### config.mk
export PLATFORM = ihp-sg13g2
export DESIGN_NAME = light_monitor_flat
export DESIGN_NICKNAME = d
export VERILOG_FILES = /design/src/rtl/light_monitor_if.sv /design/src/rtl/light_monitor.sv /design/src/flat_wrapper.sv
export SDC_FILE = /design/constraint.sdc
export NUM_CORES = 1
export LEC_CHECK = 0
export ABC_AREA = 1
export CAP_MARGIN = 25
export CORE_MARGIN = 25
export CORE_UTILIZATION = 55
export DETAILED_ROUTE_END_ITERATION = 6
export DONT_BUFFER_PORTS = 1
export PLACE_DENSITY = 0.75
export SETUP_SLACK_MARGIN = 0.4
export SLEW_MARGIN = 20
export SYNTH_ARGS = -nofsm -noshare
export SYNTH_HDL_FRONTEND = slang
export SYNTH_SLANG_ARGS = --single-unit
### constraint.sdc
create_clock -name clk -period 7.71 [get_ports clk]
set_input_delay 1.542 -clock clk [delete_from_list [all_inputs] [get_ports clk]]
set_output_delay 1.542 -clock clk [all_outputs]
set_load 0.05 [all_outputs]
### src/rtl/light_monitor_if.sv
// light_monitor_if: bundles the light/walk code inputs, fault clear and monitor outputs.
//   master: drives light/walk codes and clear_faults, observes monitor outputs
//   slave : the monitor itself
interface light_monitor_if #(
    parameter int CNT_W = 32
);
    logic [2:0]       north_lights;
    logic [2:0]       north_left_lights;
    logic [2:0]       east_lights;
    logic [2:0]       east_left_lights;
    logic [2:0]       walk_north;
    logic [2:0]       walk_east;
    logic             clear_faults;
    logic [2:0]       phase;
    logic             conflict_fault;
    logic             code_fault;
    logic             seq_fault;
    logic             walk_fault;
    logic [7:0]       skip_count;
    logic [CNT_W-1:0] last_len;
    logic             len_valid;

    modport master (
        output north_lights, north_left_lights, east_lights, east_left_lights,
        output walk_north, walk_east, clear_faults,
        input  phase, conflict_fault, code_fault, seq_fault, walk_fault,
        input  skip_count, last_len, len_valid
    );

    modport slave (
        input  north_lights, north_left_lights, east_lights, east_left_lights,
        input  walk_north, walk_east, clear_faults,
        output phase, conflict_fault, code_fault, seq_fault, walk_fault,
        output skip_count, last_len, len_valid
    );
endinterface

### src/rtl/light_monitor.sv
// light_monitor: debounces traffic light/walk codes, decodes the phase and latches safety faults.
//   clk   : rising-edge clock
//   reset : asynchronous active-high reset
//   bus   : slave side of light_monitor_if (light/walk codes, clear_faults in;
//           phase, fault flags, skip_count, last_len, len_valid out)
module light_monitor #(
    parameter int STABLE_CYCLES = 4,
    parameter int CNT_W = 32
) (
    input logic            clk,
    input logic            reset,
    light_monitor_if.slave bus
);
    typedef enum logic [2:0] {
        NS_GO = 3'b000, NS_YEL = 3'b001, EW_GO = 3'b010,
        EW_YEL = 3'b011, ALL_RED = 3'b100, INVALID = 3'b111
    } phase_t;
    typedef enum logic [1:0] {G_RED, G_GO, G_YEL, G_MIX} grp_t;

    localparam logic [17:0] ALL_STOP = {6{3'b100}};

    function automatic grp_t grp(input logic [2:0] a, input logic [2:0] b);
        logic g, y;
        g = (a == 3'b001) || (b == 3'b001);
        y = (a == 3'b010) || (b == 3'b010);
        return (a == 3'b100 && b == 3'b100) ? G_RED :
               (g && !y) ? G_GO : (y && !g) ? G_YEL : G_MIX;
    endfunction

    function automatic phase_t decode(input logic [17:0] v);
        grp_t ns, ew;
        ns = grp(v[17:15], v[14:12]);
        ew = grp(v[11:9], v[8:6]);
        return (ew == G_RED && ns == G_GO)  ? NS_GO :
               (ew == G_RED && ns == G_YEL) ? NS_YEL :
               (ns == G_RED && ew == G_GO)  ? EW_GO :
               (ns == G_RED && ew == G_YEL) ? EW_YEL :
               (ns == G_RED && ew == G_RED) ? ALL_RED : INVALID;
    endfunction

    function automatic logic legal(input phase_t a, input phase_t b);
        return (a == NS_GO && b == NS_YEL) || (a == EW_GO && b == EW_YEL) ||
               (a == NS_YEL && (b == EW_GO || b == ALL_RED)) ||
               (a == EW_YEL && (b == NS_GO || b == ALL_RED)) ||
               (a == ALL_RED && (b == NS_GO || b == EW_GO));
    endfunction

    function automatic logic lc_ok(input logic [2:0] c);
        return c == 3'b001 || c == 3'b010 || c == 3'b100;
    endfunction

    function automatic logic wc_ok(input logic [2:0] c);
        return c == 3'b010 || c == 3'b110 || c == 3'b100;
    endfunction

    logic [17:0]      raw, acc_q, acc_d, prev_q, prev_d;
    logic [7:0]       fcnt_q, fcnt_d, fnext, skip_q, skip_d;
    logic [CNT_W-1:0] dur_q, dur_d, dur_inc, last_len_q, last_len_d;
    logic             len_valid_q, len_valid_d;
    logic             conflict_q, conflict_d, code_q, code_d, seq_q, seq_d, walk_q, walk_d;
    phase_t           phase_cur, phase_new;
    logic             chg, both_valid, preempt, bad_seq, code_bad, conflict_set, walk_set;

    assign raw = {bus.north_lights, bus.north_left_lights, bus.east_lights,
                  bus.east_left_lights, bus.walk_north, bus.walk_east};

    always_comb begin
        // prev_q holds last edge's raw sample, so a run continues only while raw repeats
        fnext = (raw == prev_q && fcnt_q != 8'd0) ? fcnt_q + 8'd1 : 8'd1;
        prev_d = raw;
        acc_d = (raw != acc_q && fnext == 8'(STABLE_CYCLES)) ? raw : acc_q;
        fcnt_d = (raw == acc_q || fnext == 8'(STABLE_CYCLES)) ? 8'd0 : fnext;
        // all checks look at the vector being accepted this edge, so faults line up with phase
        phase_cur = decode(acc_q);
        phase_new = decode(acc_d);
        chg = phase_new != phase_cur;
        both_valid = phase_cur != INVALID && phase_new != INVALID;
        preempt = chg && both_valid && !legal(phase_cur, phase_new) &&
                  (phase_new == NS_GO || phase_new == EW_GO);
        bad_seq = chg && both_valid && !legal(phase_cur, phase_new) && !preempt;
        code_bad = !lc_ok(acc_d[17:15]) || !lc_ok(acc_d[14:12]) || !lc_ok(acc_d[11:9]) ||
                   !lc_ok(acc_d[8:6]) || !wc_ok(acc_d[5:3]) || !wc_ok(acc_d[2:0]);
        conflict_set = !code_bad && grp(acc_d[17:15], acc_d[14:12]) != G_RED &&
                       grp(acc_d[11:9], acc_d[8:6]) != G_RED;
        walk_set = ((acc_d[5:3] == 3'b010 || acc_d[5:3] == 3'b110) &&
                    phase_new != NS_GO && phase_new != NS_YEL) ||
                   ((acc_d[2:0] == 3'b010 || acc_d[2:0] == 3'b110) &&
                    phase_new != EW_GO && phase_new != EW_YEL);
        conflict_d = conflict_set || (conflict_q && !bus.clear_faults);
        code_d = code_bad || (code_q && !bus.clear_faults);
        seq_d = bad_seq || (seq_q && !bus.clear_faults);
        walk_d = walk_set || (walk_q && !bus.clear_faults);
        skip_d = preempt ? (bus.clear_faults ? 8'd1 : (&skip_q ? skip_q : skip_q + 8'd1)) :
                 (bus.clear_faults ? 8'd0 : skip_q);
        dur_inc = &dur_q ? dur_q : dur_q + 1'b1;
        dur_d = chg ? '0 : dur_inc;
        last_len_d = chg ? dur_inc : last_len_q;
        len_valid_d = chg;
    end

    always_ff @(posedge clk or posedge reset) begin
        if (reset) begin
            acc_q       <= ALL_STOP;
            prev_q      <= ALL_STOP;
            fcnt_q      <= '0;
            skip_q      <= '0;
            dur_q       <= '0;
            last_len_q  <= '0;
            len_valid_q <= 1'b0;
            conflict_q  <= 1'b0;
            code_q      <= 1'b0;
            seq_q       <= 1'b0;
            walk_q      <= 1'b0;
        end else begin
            acc_q       <= acc_d;
            prev_q      <= prev_d;
            fcnt_q      <= fcnt_d;
            skip_q      <= skip_d;
            dur_q       <= dur_d;
            last_len_q  <= last_len_d;
            len_valid_q <= len_valid_d;
            conflict_q  <= conflict_d;
            code_q      <= code_d;
            seq_q       <= seq_d;
            walk_q      <= walk_d;
        end
    end

    assign bus.phase          = phase_cur;
    assign bus.conflict_fault = conflict_q;
    assign bus.code_fault     = code_q;
    assign bus.seq_fault      = seq_q;
    assign bus.walk_fault     = walk_q;
    assign bus.skip_count     = skip_q;
    assign bus.last_len       = last_len_q;
    assign bus.len_valid      = len_valid_q;
endmodule
### src/flat_wrapper.sv
// flat-port wrapper written by rule: the top's interface ports become plain ports
module light_monitor_flat 
#(
    parameter int STABLE_CYCLES = 4,
    parameter int CNT_W = 32
)
  (clk, reset, bus_north_lights, bus_north_left_lights, bus_east_lights, bus_east_left_lights, bus_walk_north, bus_walk_east, bus_clear_faults, bus_phase, bus_conflict_fault, bus_code_fault, bus_seq_fault, bus_walk_fault, bus_skip_count, bus_last_len, bus_len_valid);
  light_monitor_if #(.CNT_W(CNT_W)) bus_i ();
  input logic clk;
  input logic reset;
  input wire logic [$bits(bus_i.north_lights)-1:0] bus_north_lights;
  input wire logic [$bits(bus_i.north_left_lights)-1:0] bus_north_left_lights;
  input wire logic [$bits(bus_i.east_lights)-1:0] bus_east_lights;
  input wire logic [$bits(bus_i.east_left_lights)-1:0] bus_east_left_lights;
  input wire logic [$bits(bus_i.walk_north)-1:0] bus_walk_north;
  input wire logic [$bits(bus_i.walk_east)-1:0] bus_walk_east;
  input wire logic [$bits(bus_i.clear_faults)-1:0] bus_clear_faults;
  output wire logic [$bits(bus_i.phase)-1:0] bus_phase;
  output wire logic [$bits(bus_i.conflict_fault)-1:0] bus_conflict_fault;
  output wire logic [$bits(bus_i.code_fault)-1:0] bus_code_fault;
  output wire logic [$bits(bus_i.seq_fault)-1:0] bus_seq_fault;
  output wire logic [$bits(bus_i.walk_fault)-1:0] bus_walk_fault;
  output wire logic [$bits(bus_i.skip_count)-1:0] bus_skip_count;
  output wire logic [$bits(bus_i.last_len)-1:0] bus_last_len;
  output wire logic [$bits(bus_i.len_valid)-1:0] bus_len_valid;
  assign bus_i.north_lights = bus_north_lights;
  assign bus_i.north_left_lights = bus_north_left_lights;
  assign bus_i.east_lights = bus_east_lights;
  assign bus_i.east_left_lights = bus_east_left_lights;
  assign bus_i.walk_north = bus_walk_north;
  assign bus_i.walk_east = bus_walk_east;
  assign bus_i.clear_faults = bus_clear_faults;
  assign bus_phase = bus_i.phase;
  assign bus_conflict_fault = bus_i.conflict_fault;
  assign bus_code_fault = bus_i.code_fault;
  assign bus_seq_fault = bus_i.seq_fault;
  assign bus_walk_fault = bus_i.walk_fault;
  assign bus_skip_count = bus_i.skip_count;
  assign bus_last_len = bus_i.last_len;
  assign bus_len_valid = bus_i.len_valid;
  light_monitor #(.STABLE_CYCLES(STABLE_CYCLES), .CNT_W(CNT_W)) u_core (.clk(clk), .reset(reset), .bus(bus_i));
endmodule
==> results by stage, run 1 <==
Routing:
- The routed wire length on Metal4 is 1.107 mm.
- After detailed routing, the wire length on Metal2 is ~12 mm.
- The count of routing violations after the opening detailed-route iteration is 293.
- The first detailed-routing pass took 4 iterations.
- The total length of routed Metal3 wires is 9.404 mm.
- The number of nets with antenna violations after routing is 0.
- Dividing the detail-routed via count by the number of cells gives about 6.5.
- The detailed router placed 5751 vias in this run.
- The detailed-route wire length is 22.79 mm.
- For this run, design rule violations remaining after detail routing come to 0.
- The detailed-route wire length per cell is 25.72 µm.

Global routing:
- The total global routing track utilization is 0.07933.
- Global routing finished with a remaining overflow of 0.
- Entering global routing, the biggest net connects 17 pins.
- The first global-routing pass estimated 36.46 mm of wire.
- The number of antenna violations at the first check in global routing is 0.
- The via count of the first global-routing pass is approximately 5500.

Worst setup path:
- Among all stages on the critical path, the largest delay is contributed by sg13g2_nand3_1.
- The kind of cell with the highest combined delay on the critical path is simple AND/OR/NAND/NOR gates.
- The worst register-to-register path has a setup slack of 3.97 ns.
- On the worst path, the slowest cell contributes a delay of 0.35 ns.
- The worst setup path is captured at a flip-flop.
- The critical path class is in2reg.
- The nature of the critical path startpoint is an input pin.
- By instance count, the cell type seen most on the critical path is sg13g2_buf_1.
- The critical path contains buffers and inverters numbering 9 combined.
- The largest fanout of any net on the critical path is 8.
- The data arrival time at the worst-slack endpoint is slightly below 5 ns.
- The worst register-to-register path ends at u_core.dur_q[23].
- The data required time of the worst path is just under 8 ns.
- In this run the critical register-to-register path is launched from u_core.fcnt_q[2].
- The depth of the worst register-to-register path is 23.

CTS:
- The post-cts resize count is 0.
- The number of clock sinks seen by CTS is 121.
- The number of hold-repair buffers added at the cts stage is 0.
- In this run the deepest clock path goes through 3 buffers.
- Once the clock tree was built, the setup fixing pass inserted 0 buffers.
- In this run the number of H-tree levels came out at 5.
- For the worst-skew pair, the clock arrives at the later sink with an insertion delay of 0.37 ns.
- TritonCTS built the clock tree.
- The cell at the root of the clock tree is sg13g2_buf_8.
- After clock tree synthesis, the clock-pin slew on the worst setup and hold paths is about 0.020 ns.
- TritonCTS created 49 clock buffers.

STA:
- Setup total negative slack on the finished layout was measured at 0 ns.
- The worst clock skew on the final layout is 0.008457 ns.
- The final setup violation count is 0.
- The period utilization is 0.5964.
- The total count of max-transition violations in the final report came to 0.
- The worst pin sits at a relative slew slack of 0.6503.
- The max-fanout violation count is 1.
- The minimum clock period after layout is 4.598 ns.
- At the pin with the least slew margin, the transition time is 0.8768 ns.
- The number of hold violations in the final report came to 0.
- Hold timing on the final database bottoms out at a slack of 0.3101 ns.
- Derived from the worst setup path, the maximum achievable clock frequency is 0.2175 GHz.
- Setup repair after global routing left no endpoint under its margin.

Layout:
- The net count reported at finish is approximately 900.
- The diode insertion count for antenna repair is 0.
- Relative to the synthesized area, the layout overhead comes to 12.69%.
- The most common cell after layout, fill and taps aside is sg13g2_nand2_1.
- The number of standard cells in the layout, taps in and fillers out is 886.
- The library cells used most frequently in the layout, excluding fill and tap cells, are sg13g2_nand2_1, sg13g2_dfrbpq_1, sg13g2_inv_1.
- At the end of the flow the core is filled with cells to 0.6402.
- In the final layout, the share of cells above drive strength 1 is 0.09368.
- The area of all placed cells without fillers is 13550 µm².

Worst hold path:
- In this run the worst hold path is classified as reg2reg.
- The startpoint identified for the worst hold timing path is u_core.fcnt_q[0].
- Counting instances, the worst hold path has a depth of 1.
- The worst hold path terminates at u_core.fcnt_q[0].

Die:
- During I/O placement, the number of pins put on the boundary was 69.
- Measured along the x axis, the die boundary spans roughly 200 µm.
- The initialized floorplan defines 38 standard-cell rows.
- The floorplan step defined a die boundary enclosing 39150 µm².
- The starting density of the core is 0.5681.
- Measured along the y axis, the die boundary spans 197.9 µm.
- The placeable core region is 21170 µm².
- The tap cell instance count is 0.

Synth:
- Of the post-synthesis cell area, the dominant cell type holds 0.4929.
- The dominant combinational cell family by area after synthesis is simple AND/OR/NAND/NOR gates.
- Of the total synthesized cell area, the portion taken by AND, OR, NAND and NOR gates is 0.3271.
- For this run, the register share of the synthesized area comes to 0.4929.
- The portion of synthesized area spent on multiplexers is 0.
- The count of different cell masters after synthesis is 29.
- The net count after synthesis is 831.
- After synthesis the netlist holds a flip-flop and latch count of around 120.
- For this run, the number of Yosys warnings is 1.
- Dividing the synthesized area by the synthesized cell count gives roughly 15 µm².
- The synthesized-area fraction occupied by ao, oa, aoi and oai cells is 0.04750.
- The most used flip-flop cell after synthesis is sg13g2_dfrbpq_1.
- Counting every instance in the synthesized netlist gives slightly above 800.
- The post-synthesis cell type with the largest combined area is sg13g2_dfrbpq_1.
- The synthesized cell area is approximately 12000 µm².
- After synthesis, the cell types taking the most area are sg13g2_dfrbpq_1, sg13g2_nand2_1, sg13g2_nand3_1.
- The xor and xnor area share after synthesis is 0.05914.

Status:
- The checks that failed: fanout limit.
- The flow ran to the end, but the final reports show violations.

Pwr:
- In this run the static leakage power is 567.6 nW.
- The worst vdd rail ir drop is 2.439 mV.
- Dividing total power by cell area gives a power density of 126.2 nW/µm².

Placement:
- After detailed placement, the total cell area comes to 12010 µm².
- Detailed placement finished with a half-perimeter wire length of about 17 mm.
- In this run the tool buffered the top-level ports with 0 buffer cells.
- The routability-driven placement congestion ratio is 0.5442.
- Counting tap cells, the placed design contains a total of 830 instances.

Job:
- The count of max-cap constraint violations is 0.
## power breakdown
part	total, mW	switching [mW]	internal, mW
Combinational	0.0259	0.0179	0.00794
Clock	0.860	0.244	0.616
Sequential	0.824	0.00123	0.822
## worst max-delay path by stage
stage,startpoint,depth (start not counted),slack (ns),end
2_1_floorplan,reset,1,3.89,u_core.acc_q[0]
3_3_place_gp,bus_walk_north[2],24,3.03,u_core.dur_q[20]
3_5_place_dp,bus_walk_north[1],25,2.85,u_core.dur_q[19]
4_1_cts,bus_walk_north[1],25,3.20,u_core.dur_q[23]
5_1_grt,bus_walk_north[1],27,2.75,u_core.dur_q[23]
6_report,bus_walk_north[1],25,3.11,u_core.dur_q[23]
## cell type report
class                   instances  area (µm²)
clock inverters                 7       38.10
fillers                      1034        7615
flip-flops and latches        121        5928
inverters                      87       473.6
repair buffers                 54       391.9
clock buffers                  49        1504
multi-input cells             568        5216
## stage by stage
step           setup slack [ns]  power [mW]
6_report                  3.112       1.710
5_1_grt                   2.755       1.756
4_1_cts                   3.197       1.716
3_5_place_dp              2.846      0.8550
3_3_place_gp              3.026      0.8541
2_1_floorplan             3.888      0.8517
## Yosys cell counts (12+ instances only)
library cell,instances
sg13g2_xor2_1,12
sg13g2_nand3_1,81
sg13g2_dfrbpq_1,121
sg13g2_xnor2_1,37
sg13g2_nand4_1,33
sg13g2_nor3_1,27
sg13g2_nand2_1,136
sg13g2_o21ai_1,13
sg13g2_a21oi_1,36
sg13g2_nand2_2,14
sg13g2_nor2b_1,37
sg13g2_nor2_2,13
sg13g2_inv_1,87
sg13g2_buf_2,13
sg13g2_nor2_1,91
## worst reg2reg max path, delay by kind of cell, from the launching register on
kind / cells / stage delay (ns)
buffers and inverters: 8 / 1.15
XOR/XNOR: 2 / 0.29
flip-flops: 1 / 0.21
AND/OR/NAND/NOR: 12 / 1.85
AO/OA/AOI/OAI: 1 / 0.11
## flip-flops by register name, indices dropped and copies added (netlist names)
name / count
u_core.bus.seq_fault: 1
u_core.bus.last_len: 32
u_core.bus.conflict_fault: 1
u_core.bus.code_fault: 1
u_core.prev_q: 18
u_core.dur_q: 32
u_core.bus.walk_fault: 1
u_core.fcnt_q: 8
u_core.bus.skip_count: 8
u_core.acc_q: 18
u_core.bus.len_valid: 1
## layer usage
layer,up-vias,track usage,part of all wire
Metal1,2877,-,-
Metal2,2663,0.2097,0.54
Metal3,209,0.1156,0.41
Metal4,2,0.002711,0.049
Metal5,-,0,0.00079
## kinds of logic after synthesis
family	after synthesis
flops	121
compound gates	60
simple gates	459
buf+inv	121
xor+xnor	49
Note: power is estimated with default switching activity, not from simulation.
==> inputs of run 2 (changes only) <==
--- a/config.mk
+++ b/config.mk
@@ -11,7 +11,7 @@
 export CORE_UTILIZATION = 55
 export DETAILED_ROUTE_END_ITERATION = 6
 export DONT_BUFFER_PORTS = 1
-export PLACE_DENSITY = 0.75
+export PLACE_DENSITY = 0.78
 export SETUP_SLACK_MARGIN = 0.4
 export SLEW_MARGIN = 20
 export SYNTH_ARGS = -nofsm -noshare
==> constraint.sdc (replaced) <==
create_clock -name clk -period 3.8 [get_ports clk]
set_input_delay 0.76 -clock clk [delete_from_list [all_inputs] [get_ports clk]]
set_output_delay 0.76 -clock clk [all_outputs]
set_load 0.05 [all_outputs]
==> run 2 against run 1 <==
Effect of this change:
- the run still ends with fanout limit unresolved
- first-iteration DRC count is 8.5% higher
- register-to-register slack worse by 3.3 ns
- final cell count is 2.4% higher
- worst setup slack worse by 2.5 ns
- global-route usage is 0.24 points higher
==> results by stage, run 2 (synthesized netlist as in run 1, its figures left out) <==
Routing:
- The routed wire length on Metal4 was 1.355 mm (+22%).
- The detailed-route wire length came to 23.52 mm (+3.2%).
- The detailed-route wire length per cell is 25.93 µm (+0.83%).
- The count of routing violations after the opening detailed-route iteration came to 318 (+8.5%).
- The routed via count is 5827 (+1.3%).
- The total length of routed Metal3 wires is 9.746 mm (+3.6%).
- The detailed-route DRC error count is 0 (unchanged).
- The number of nets with antenna violations after routing was 0 (unchanged).
- The routed length on Metal2 came to 12.40 mm (+1.2%).
- The via-per-instance ratio was 6.424 (-1.0%).
- The total iterations of the first detailed-routing run came to 4 (unchanged).

CTS:
- The number of hold-repair buffers added at the cts stage is 0 (unchanged).
- The clock-pin slew on the worst setup and hold paths was 0.02 ns (about the same).
- The TritonCTS clock tree is done.
- The H-tree depth reported by CTS is 5 (unchanged).
- The number of clock sinks seen by CTS is 121 (unchanged).
- The number of buffers on the longest clock path is 3 (unchanged).
- The clock latency reported for the late side of the worst-skew pair came to 0.37 ns (about the same).
- The number of buffers created by CTS came to 49 (unchanged).
- The cell at the root of the clock tree is sg13g2_buf_8.

Worst setup path:
- The nature of the critical path startpoint is an input pin.
- Traced cell by cell, the critical path runs through inv_1, nor2_1, nor3_1, nand2b_1, nor2_1, nand3_1, buf_1, buf_1, buf_2, nand4_1, nand2_1, nor3_1, nand2_1, nor2_1, nand2_1, nand3_1, xor2_1, nand3_1, buf_8, buf_2, buf_1, inv_1, and3_1.
- The data arrival time at the worst-slack endpoint was 3.39 ns (-1.44 ns).
- The worst setup path is captured at a flip-flop.
- The critical path class is in2reg.
- The cell type of the slowest stage on the worst timing path is sg13g2_nor3_1.
- The largest stage delay on the critical path is 0.18 ns (-0.17 ns).
- The largest fanout of any net on the critical path is 8 (unchanged).
- The start of the worst register-to-register path is u_core.dur_q[0].
- The launch point of the worst path is bus_north_left_lights[0].
- The data required time of the worst path is 4.04 ns (-3.90 ns).

STA:
- The post-route setup TNS came to 0 ns (unchanged).
- Setup repair after global routing could not meet its margin everywhere.
- The minimum clock period after layout is between 3 and 4 ns.
- The worst clock skew on the final layout is 0.01606 ns (+0.007599 ns).
- The number of hold violations in the final report is 0 (unchanged).
- The pin slew with the least headroom to its limit is 0.8581 ns (-0.01872 ns).
- The period utilization is 0.8279.
- The max-fanout violation count is 1 (unchanged).
- The worst-case setup margin in the final layout is 0.6539 ns (-2.458 ns).
- The final setup violation count is 0 (unchanged).
- The total count of max-transition violations in the final report was 0 (unchanged).
- The highest clock rate is 0.3179 GHz.
- The worst relative slew slack is 0.6578 (+0.007465).

Layout:
- Leaving out fill and tap cells, the most frequent cells in the layout are sg13g2_nand2_1, sg13g2_dfrbpq_1, sg13g2_inv_1.
- The layout cell share with drive strength beyond 1 is 0.1025 (+0.008856).
- The most common cell after layout, fill and taps aside is sg13g2_nand2_1.
- The net count reported at finish is 923 (+2.3%).
- From synthesis to final layout, the design area changed by 14.36%.
- The diode insertion count for antenna repair is 0 (unchanged).

Die:
- The placeable core region was 21170 µm² (unchanged).
- The top-level port count was 69 (unchanged).
- The width of the die came to 197.9 µm (unchanged).
- The tap cell instance count is 0 (unchanged).
- The cell row count is 38 (unchanged).
- The floorplan die height is 197.9 µm (unchanged).
- The starting density of the core was 0.5681 (unchanged).
- The area of the die is 39150 µm² (unchanged).

Global routing:
- The total global routing track utilization is 0.08174 (+0.002412).
- Metal2 is the most crowded layer.
- The via count of the first global-routing pass was 5761 (+4.0%).
- The number of antenna violations at the first check in global routing came to 0 (unchanged).
- The Metal2 capacity usage during global routing came to 0.2124 (+0.002711).
- The global routing usage on Metal3 is 0.1210 (+0.005383).
- The wire length of the first global-routing pass was 37.61 mm (+3.1%).
- The Metal4 track utilization from global routing is 0.004067 (+0.001356).
- The pin count of the biggest net entering global routing is 17 (unchanged).
- The overall overflow remaining after global route is 0 (unchanged).

Status:
- The run finished, with violations left.
- The checks that failed: fanout limit.

Placement:
- The routability-driven placement congestion ratio was 0.5475 (+0.61%).
- The half-perimeter wire length of the detailed placement result came to 17.99 mm (+3.6%).
- The port buffer count is 0 (unchanged).
- The minimum setup slack after placement was 0.2720 ns (-2.574 ns).

Pwr:
- The worst vdd rail ir drop is 3.767 mV (+54%).
- The cell leakage power is 559.3 nW (-1.5%).
- The power per cell area is 252.3 nW/µm² (+100%).
- The power consumption was 3.470 mW (+100%).

Worst hold path:
- The worst hold path startpoint is u_core.fcnt_q[0].
- The worst min-delay path class is reg2reg.

Job:
- The count of max-cap constraint violations is 0 (unchanged).
## run 2: changes by cell type in the layout (fill, tap and decap cells not counted), sizes merged
cell / previous run / this run
buf: 103 / 124
## run 2: layer usage
metal,part of all wire,up-vias
Metal3,0.41,225
Metal2,0.53,2681
Metal1,-,2919
Metal4,0.058,2
Metal5,0.00077,-
## run 2: power breakdown
part	internal [mW]	switching, mW
logic	0.0162	0.0356
registers	1.67	0.00256
clock network	1.25	0.496
## run 2: cell type report
| cell class | count | area, µm² |
|---|---|---|
| Clock buffer | 49 | 1504 |
| Clock inverter | 7 | 38.10 |
| Fill cell | 1015 | 7414 |
| Inverter | 87 | 473.6 |
| Multi-Input combinational cell | 568 | 5227 |
| Sequential cell | 121 | 5928 |
| Timing Repair Buffer | 75 | 582.4 |
## run 2: worst paths after layout
kind                                             to  slack, ns  depth (start not counted)
setup / recovery                   u_core.dur_q[30]       0.65                         23
hold / removal                     u_core.fcnt_q[0]       0.32                          1
setup reg to reg            u_core.bus.last_len[24]       0.69                         28
hold reg to reg                    u_core.fcnt_q[0]       0.32                          1
max in group asynchronous    u_core.bus.last_len[7]       2.26                          5
min in group asynchronous  u_core.bus.skip_count[4]       0.60                          1
## run 2: critical path, delay by kind of cell
kind / cells / cell delay, ns
xor gates and xnor gates: 1 / 0.12
buffers and inverters: 8 / 0.96
and+or+nand+nor: 14 / 1.53
## run 2: timing repair
| action | in CTS | in global routing |
|---|---|---|
| resized for setup | 0 | 6 |
| endpoints found under the hold margin | 0 | 0 |
| endpoints found under the setup margin | 0 | 62 |
| setup buffers | 0 | 14 |
## run 2: metrics by stage
step                      area (µm²)    util  hold slack [ns]  instances
after floorplan                12030       -           0.2725        810
after global placement         12080  0.5706           0.2913        837
after detailed placement       12080  0.5706           0.3068        837
after CTS                      13620  0.6435           0.3173        893
after global routing           13750  0.6498           0.3343        907
final                          13750  0.6498           0.3163        907
==> inputs of run 3 (changes only) <==
--- a/config.mk
+++ b/config.mk
@@ -11,7 +11,7 @@
 export CORE_UTILIZATION = 55
 export DETAILED_ROUTE_END_ITERATION = 6
 export DONT_BUFFER_PORTS = 1
-export PLACE_DENSITY = 0.78
+export PLACE_DENSITY = 0.75
 export SETUP_SLACK_MARGIN = 0.4
 export SLEW_MARGIN = 20
 export SYNTH_ARGS = -nofsm -noshare
==> constraint.sdc (replaced) <==
create_clock -name clk -period 3.1 [get_ports clk]
set_input_delay 0.62 -clock clk [delete_from_list [all_inputs] [get_ports clk]]
set_output_delay 0.62 -clock clk [all_outputs]
set_load 0.05 [all_outputs]
==> run 3 against run 2 <==
Effect of this change:
- the run ends with fanout limit, setup timing unresolved
- first-iteration DRC count increased by 86%
- clock skew is 0.0042 ns lower
- total power up 22%
- clock-buffer cell count did not move
==> results by stage, run 3 (synthesized netlist as in run 1, its figures left out) <==
Worst setup path:
- The data arrival time at the worst-slack endpoint is 3.33 ns (-0.06 ns).
- The type of element capturing the critical path is a flip-flop.
- The most common cell type on the critical path is sg13g2_buf_1.
- The largest fanout of any net on the critical path is 3 (-5).
- The worst setup path is launched from a flip-flop.
- The largest stage delay on the critical path is 0.18 ns (about the same).
- The cell type of the slowest stage on the worst timing path is sg13g2_dfrbpq_2.
- The critical path class is reg2reg.
- The data required time of the worst path is 3.32 ns (-0.72 ns).

CTS:
- The H-tree depth reported by CTS is 5 (unchanged).
- CTS placed an instance of sg13g2_buf_8 at the clock tree root.
- The number of clock sinks seen by CTS is 121 (unchanged).
- The clock latency reported for the late side of the worst-skew pair is 0.37 ns (about the same).
- The clock-pin slew on the worst setup and hold paths was 0.02 ns (about the same).
- The number of buffers on the longest clock path came to 3 (unchanged).
- The TritonCTS clock tree is done.
- The number of buffers created by CTS is 49 (unchanged).

Layout:
- The total area of sequential cells is 5939 µm² (+0.18%).
- Leaving out fill and tap cells, the most frequent cells in the layout are sg13g2_buf_1, sg13g2_nand2_1, sg13g2_dfrbpq_1.
- The diode insertion count for antenna repair is 0 (unchanged).
- The area of the multi-input gates came to 5476 µm² (+4.8%).
- The filler cell count in the final layout is 872 (-14%).
- The layout overhead on the synthesized area is 31.10%.
- The net count reported at finish was 1112 (+20%).
- The layout cell share with drive strength beyond 1 is 0.1880 (+0.08542).
- The most common cell after layout, fill and taps aside is sg13g2_buf_1.

Die:
- The area of the die is 39150 µm² (unchanged).
- The cell row count came to 38 (unchanged).
- The placeable core region was 21170 µm² (unchanged).
- The width of the die was 197.9 µm (unchanged).
- The tap cell instance count is 0 (unchanged).
- The floorplan die height was 197.9 µm (unchanged).
- The top-level port count is 69 (unchanged).
- The starting density of the core was 0.5681 (unchanged).

Routing:
- The detailed-route wire length was 28.49 mm (+21%).
- The detailed-route DRC error count came to 0 (unchanged).
- The total length of routed Metal3 wires is 11.26 mm (+16%).
- The via-per-instance ratio is 6.308 (-1.8%).
- The total iterations of the first detailed-routing run is 5 (+1).
- The number of nets with antenna violations after routing is 0 (unchanged).
- The count of routing violations after the opening detailed-route iteration is 592 (+86%).
- The detailed-route wire length per cell is 26.00 µm (+0.26%).
- The routed wire length on Metal4 is 2.468 mm (+82%).
- The routed length on Metal2 is 14.76 mm (+19%).
- The routed via count is 6914 (+19%).

Placement:
- The routability-driven placement congestion ratio was 0.5142 (-6.1%).
- The minimum setup slack after placement came to -0.01099 ns (-0.2830 ns).
- The port buffer count is 0 (unchanged).
- The half-perimeter wire length of the detailed placement result came to 17.56 mm (-2.4%).

STA:
- The worst relative slew slack is 0.6606 (+0.002866).
- The worst clock skew on the final layout came to 0.01181 ns (-0.004242 ns).
- The max-fanout violation count came to 1 (unchanged).
- The worst-case setup margin in the final layout was -0.01823 ns (-0.6721 ns).
- Setup repair after global routing could not meet its margin everywhere.
- The period utilization is 1.006.
- The worst slack on hold paths is 0.2812 ns (-0.03517 ns).
- The total count of max-transition violations in the final report was 0 (unchanged).
- The number of hold violations in the final report is 0 (unchanged).
- The pin slew with the least headroom to its limit is 0.8509 ns (-0.007188 ns).
- The highest clock rate is 0.3207 GHz.
- The final setup violation count was 1 (+1).
- The minimum clock period after layout is 3.118 ns.

Global routing:
- The number of antenna violations at the first check in global routing is 0 (unchanged).
- The wire length of the first global-routing pass came to 40.99 mm (+9.0%).
- The via count of the first global-routing pass is 6244 (+8.4%).
- The total global routing track utilization is 0.08970 (+0.007958).
- The pin count of the biggest net entering global routing is 17 (unchanged).
- The overall overflow remaining after global route is 0 (unchanged).

Worst hold path:
- The min-delay analysis places its worst path in the category in2reg.

Status:
- The checks that failed: fanout limit, setup timing.
- The run finished, with violations left.

Pwr:
- The power per cell area is 269.6 nW/µm² (+6.8%).
- The cell leakage power was 471.3 nW (-16%).
- The worst vdd rail ir drop is 4.114 mV (+9.2%).

Job:
- The count of max-cap constraint violations is 0 (unchanged).
run 3: repair_timing:
action                     CTS  global route
setup endpoints to repair   72            84
setup buffers              116            65
gates resized for setup     52            76
pin swaps                   35            30
hold buffers                 0             0
run 3: where the power goes:
part	internal (mW)	switching, mW	total [mW]
combinational	0.0204	0.0447	0.0652
clock	1.53	0.601	2.13
sequential	2.05	0.00346	2.05
run 3: worst paths after layout:
| check | startpoint | end | slack (ns) | depth (start not counted) |
|---|---|---|---|---|
| worst max-delay path | u_core.fcnt_q[1] | u_core.fcnt_q[1] | -0.02 | 38 |
| worst min-delay path | bus_walk_east[1] | u_core.prev_q[1] | 0.28 | 0 |
| worst max register to register | u_core.fcnt_q[1] | u_core.fcnt_q[1] | -0.02 | 38 |
| worst min register to register | u_core.acc_q[5] | u_core.acc_q[5] | 0.33 | 2 |
| max in group asynchronous | reset | u_core.dur_q[10] | 1.80 | 4 |
| min in group asynchronous | reset | u_core.bus.last_len[16] | 0.48 | 1 |
run 3: final cells by class:
cell class | count | share of cell area
flip-flops and latches | 121 | 0.3767
multi-input cells | 568 | 0.3473
repair buffers | 264 | 0.1478
clock buffers | 49 | 0.09541
inverters | 87 | 0.03038
clock inverters | 7 | 0.002417
run 3: worst max-delay path, delay by kind of cell (launching register included):
kind | cells | cell delay [ns]
buffers and inverters | 36 | 2.55
AND/OR/NAND/NOR | 2 | 0.21
flip-flops | 1 | 0.18
run 3: layer usage:
layer | GRT usage | vias to the layer above | part of all wire
Metal3 | 0.1316 | 408 | 0.40
Metal2 | 0.2375 | 3200 | 0.52
Metal5 | 0 | - | 0.00035
Metal1 | - | 3302 | -
Metal4 | 0.001582 | 4 | 0.087
run 3: metrics by stage:
stage,total power [mW],setup TNS [ns],util,cell area (µm²),std cells
global route,4.363,-4.881,0.7448,15770,1096
floorplan,2.111,0,-,12040,810
CTS,4.258,0,0.7073,14970,1031
detailed placement,2.126,-0.01099,0.5827,12330,859
global placement,2.124,0,0.5827,12330,859
finish,4.250,-0.01823,0.7448,15770,1096
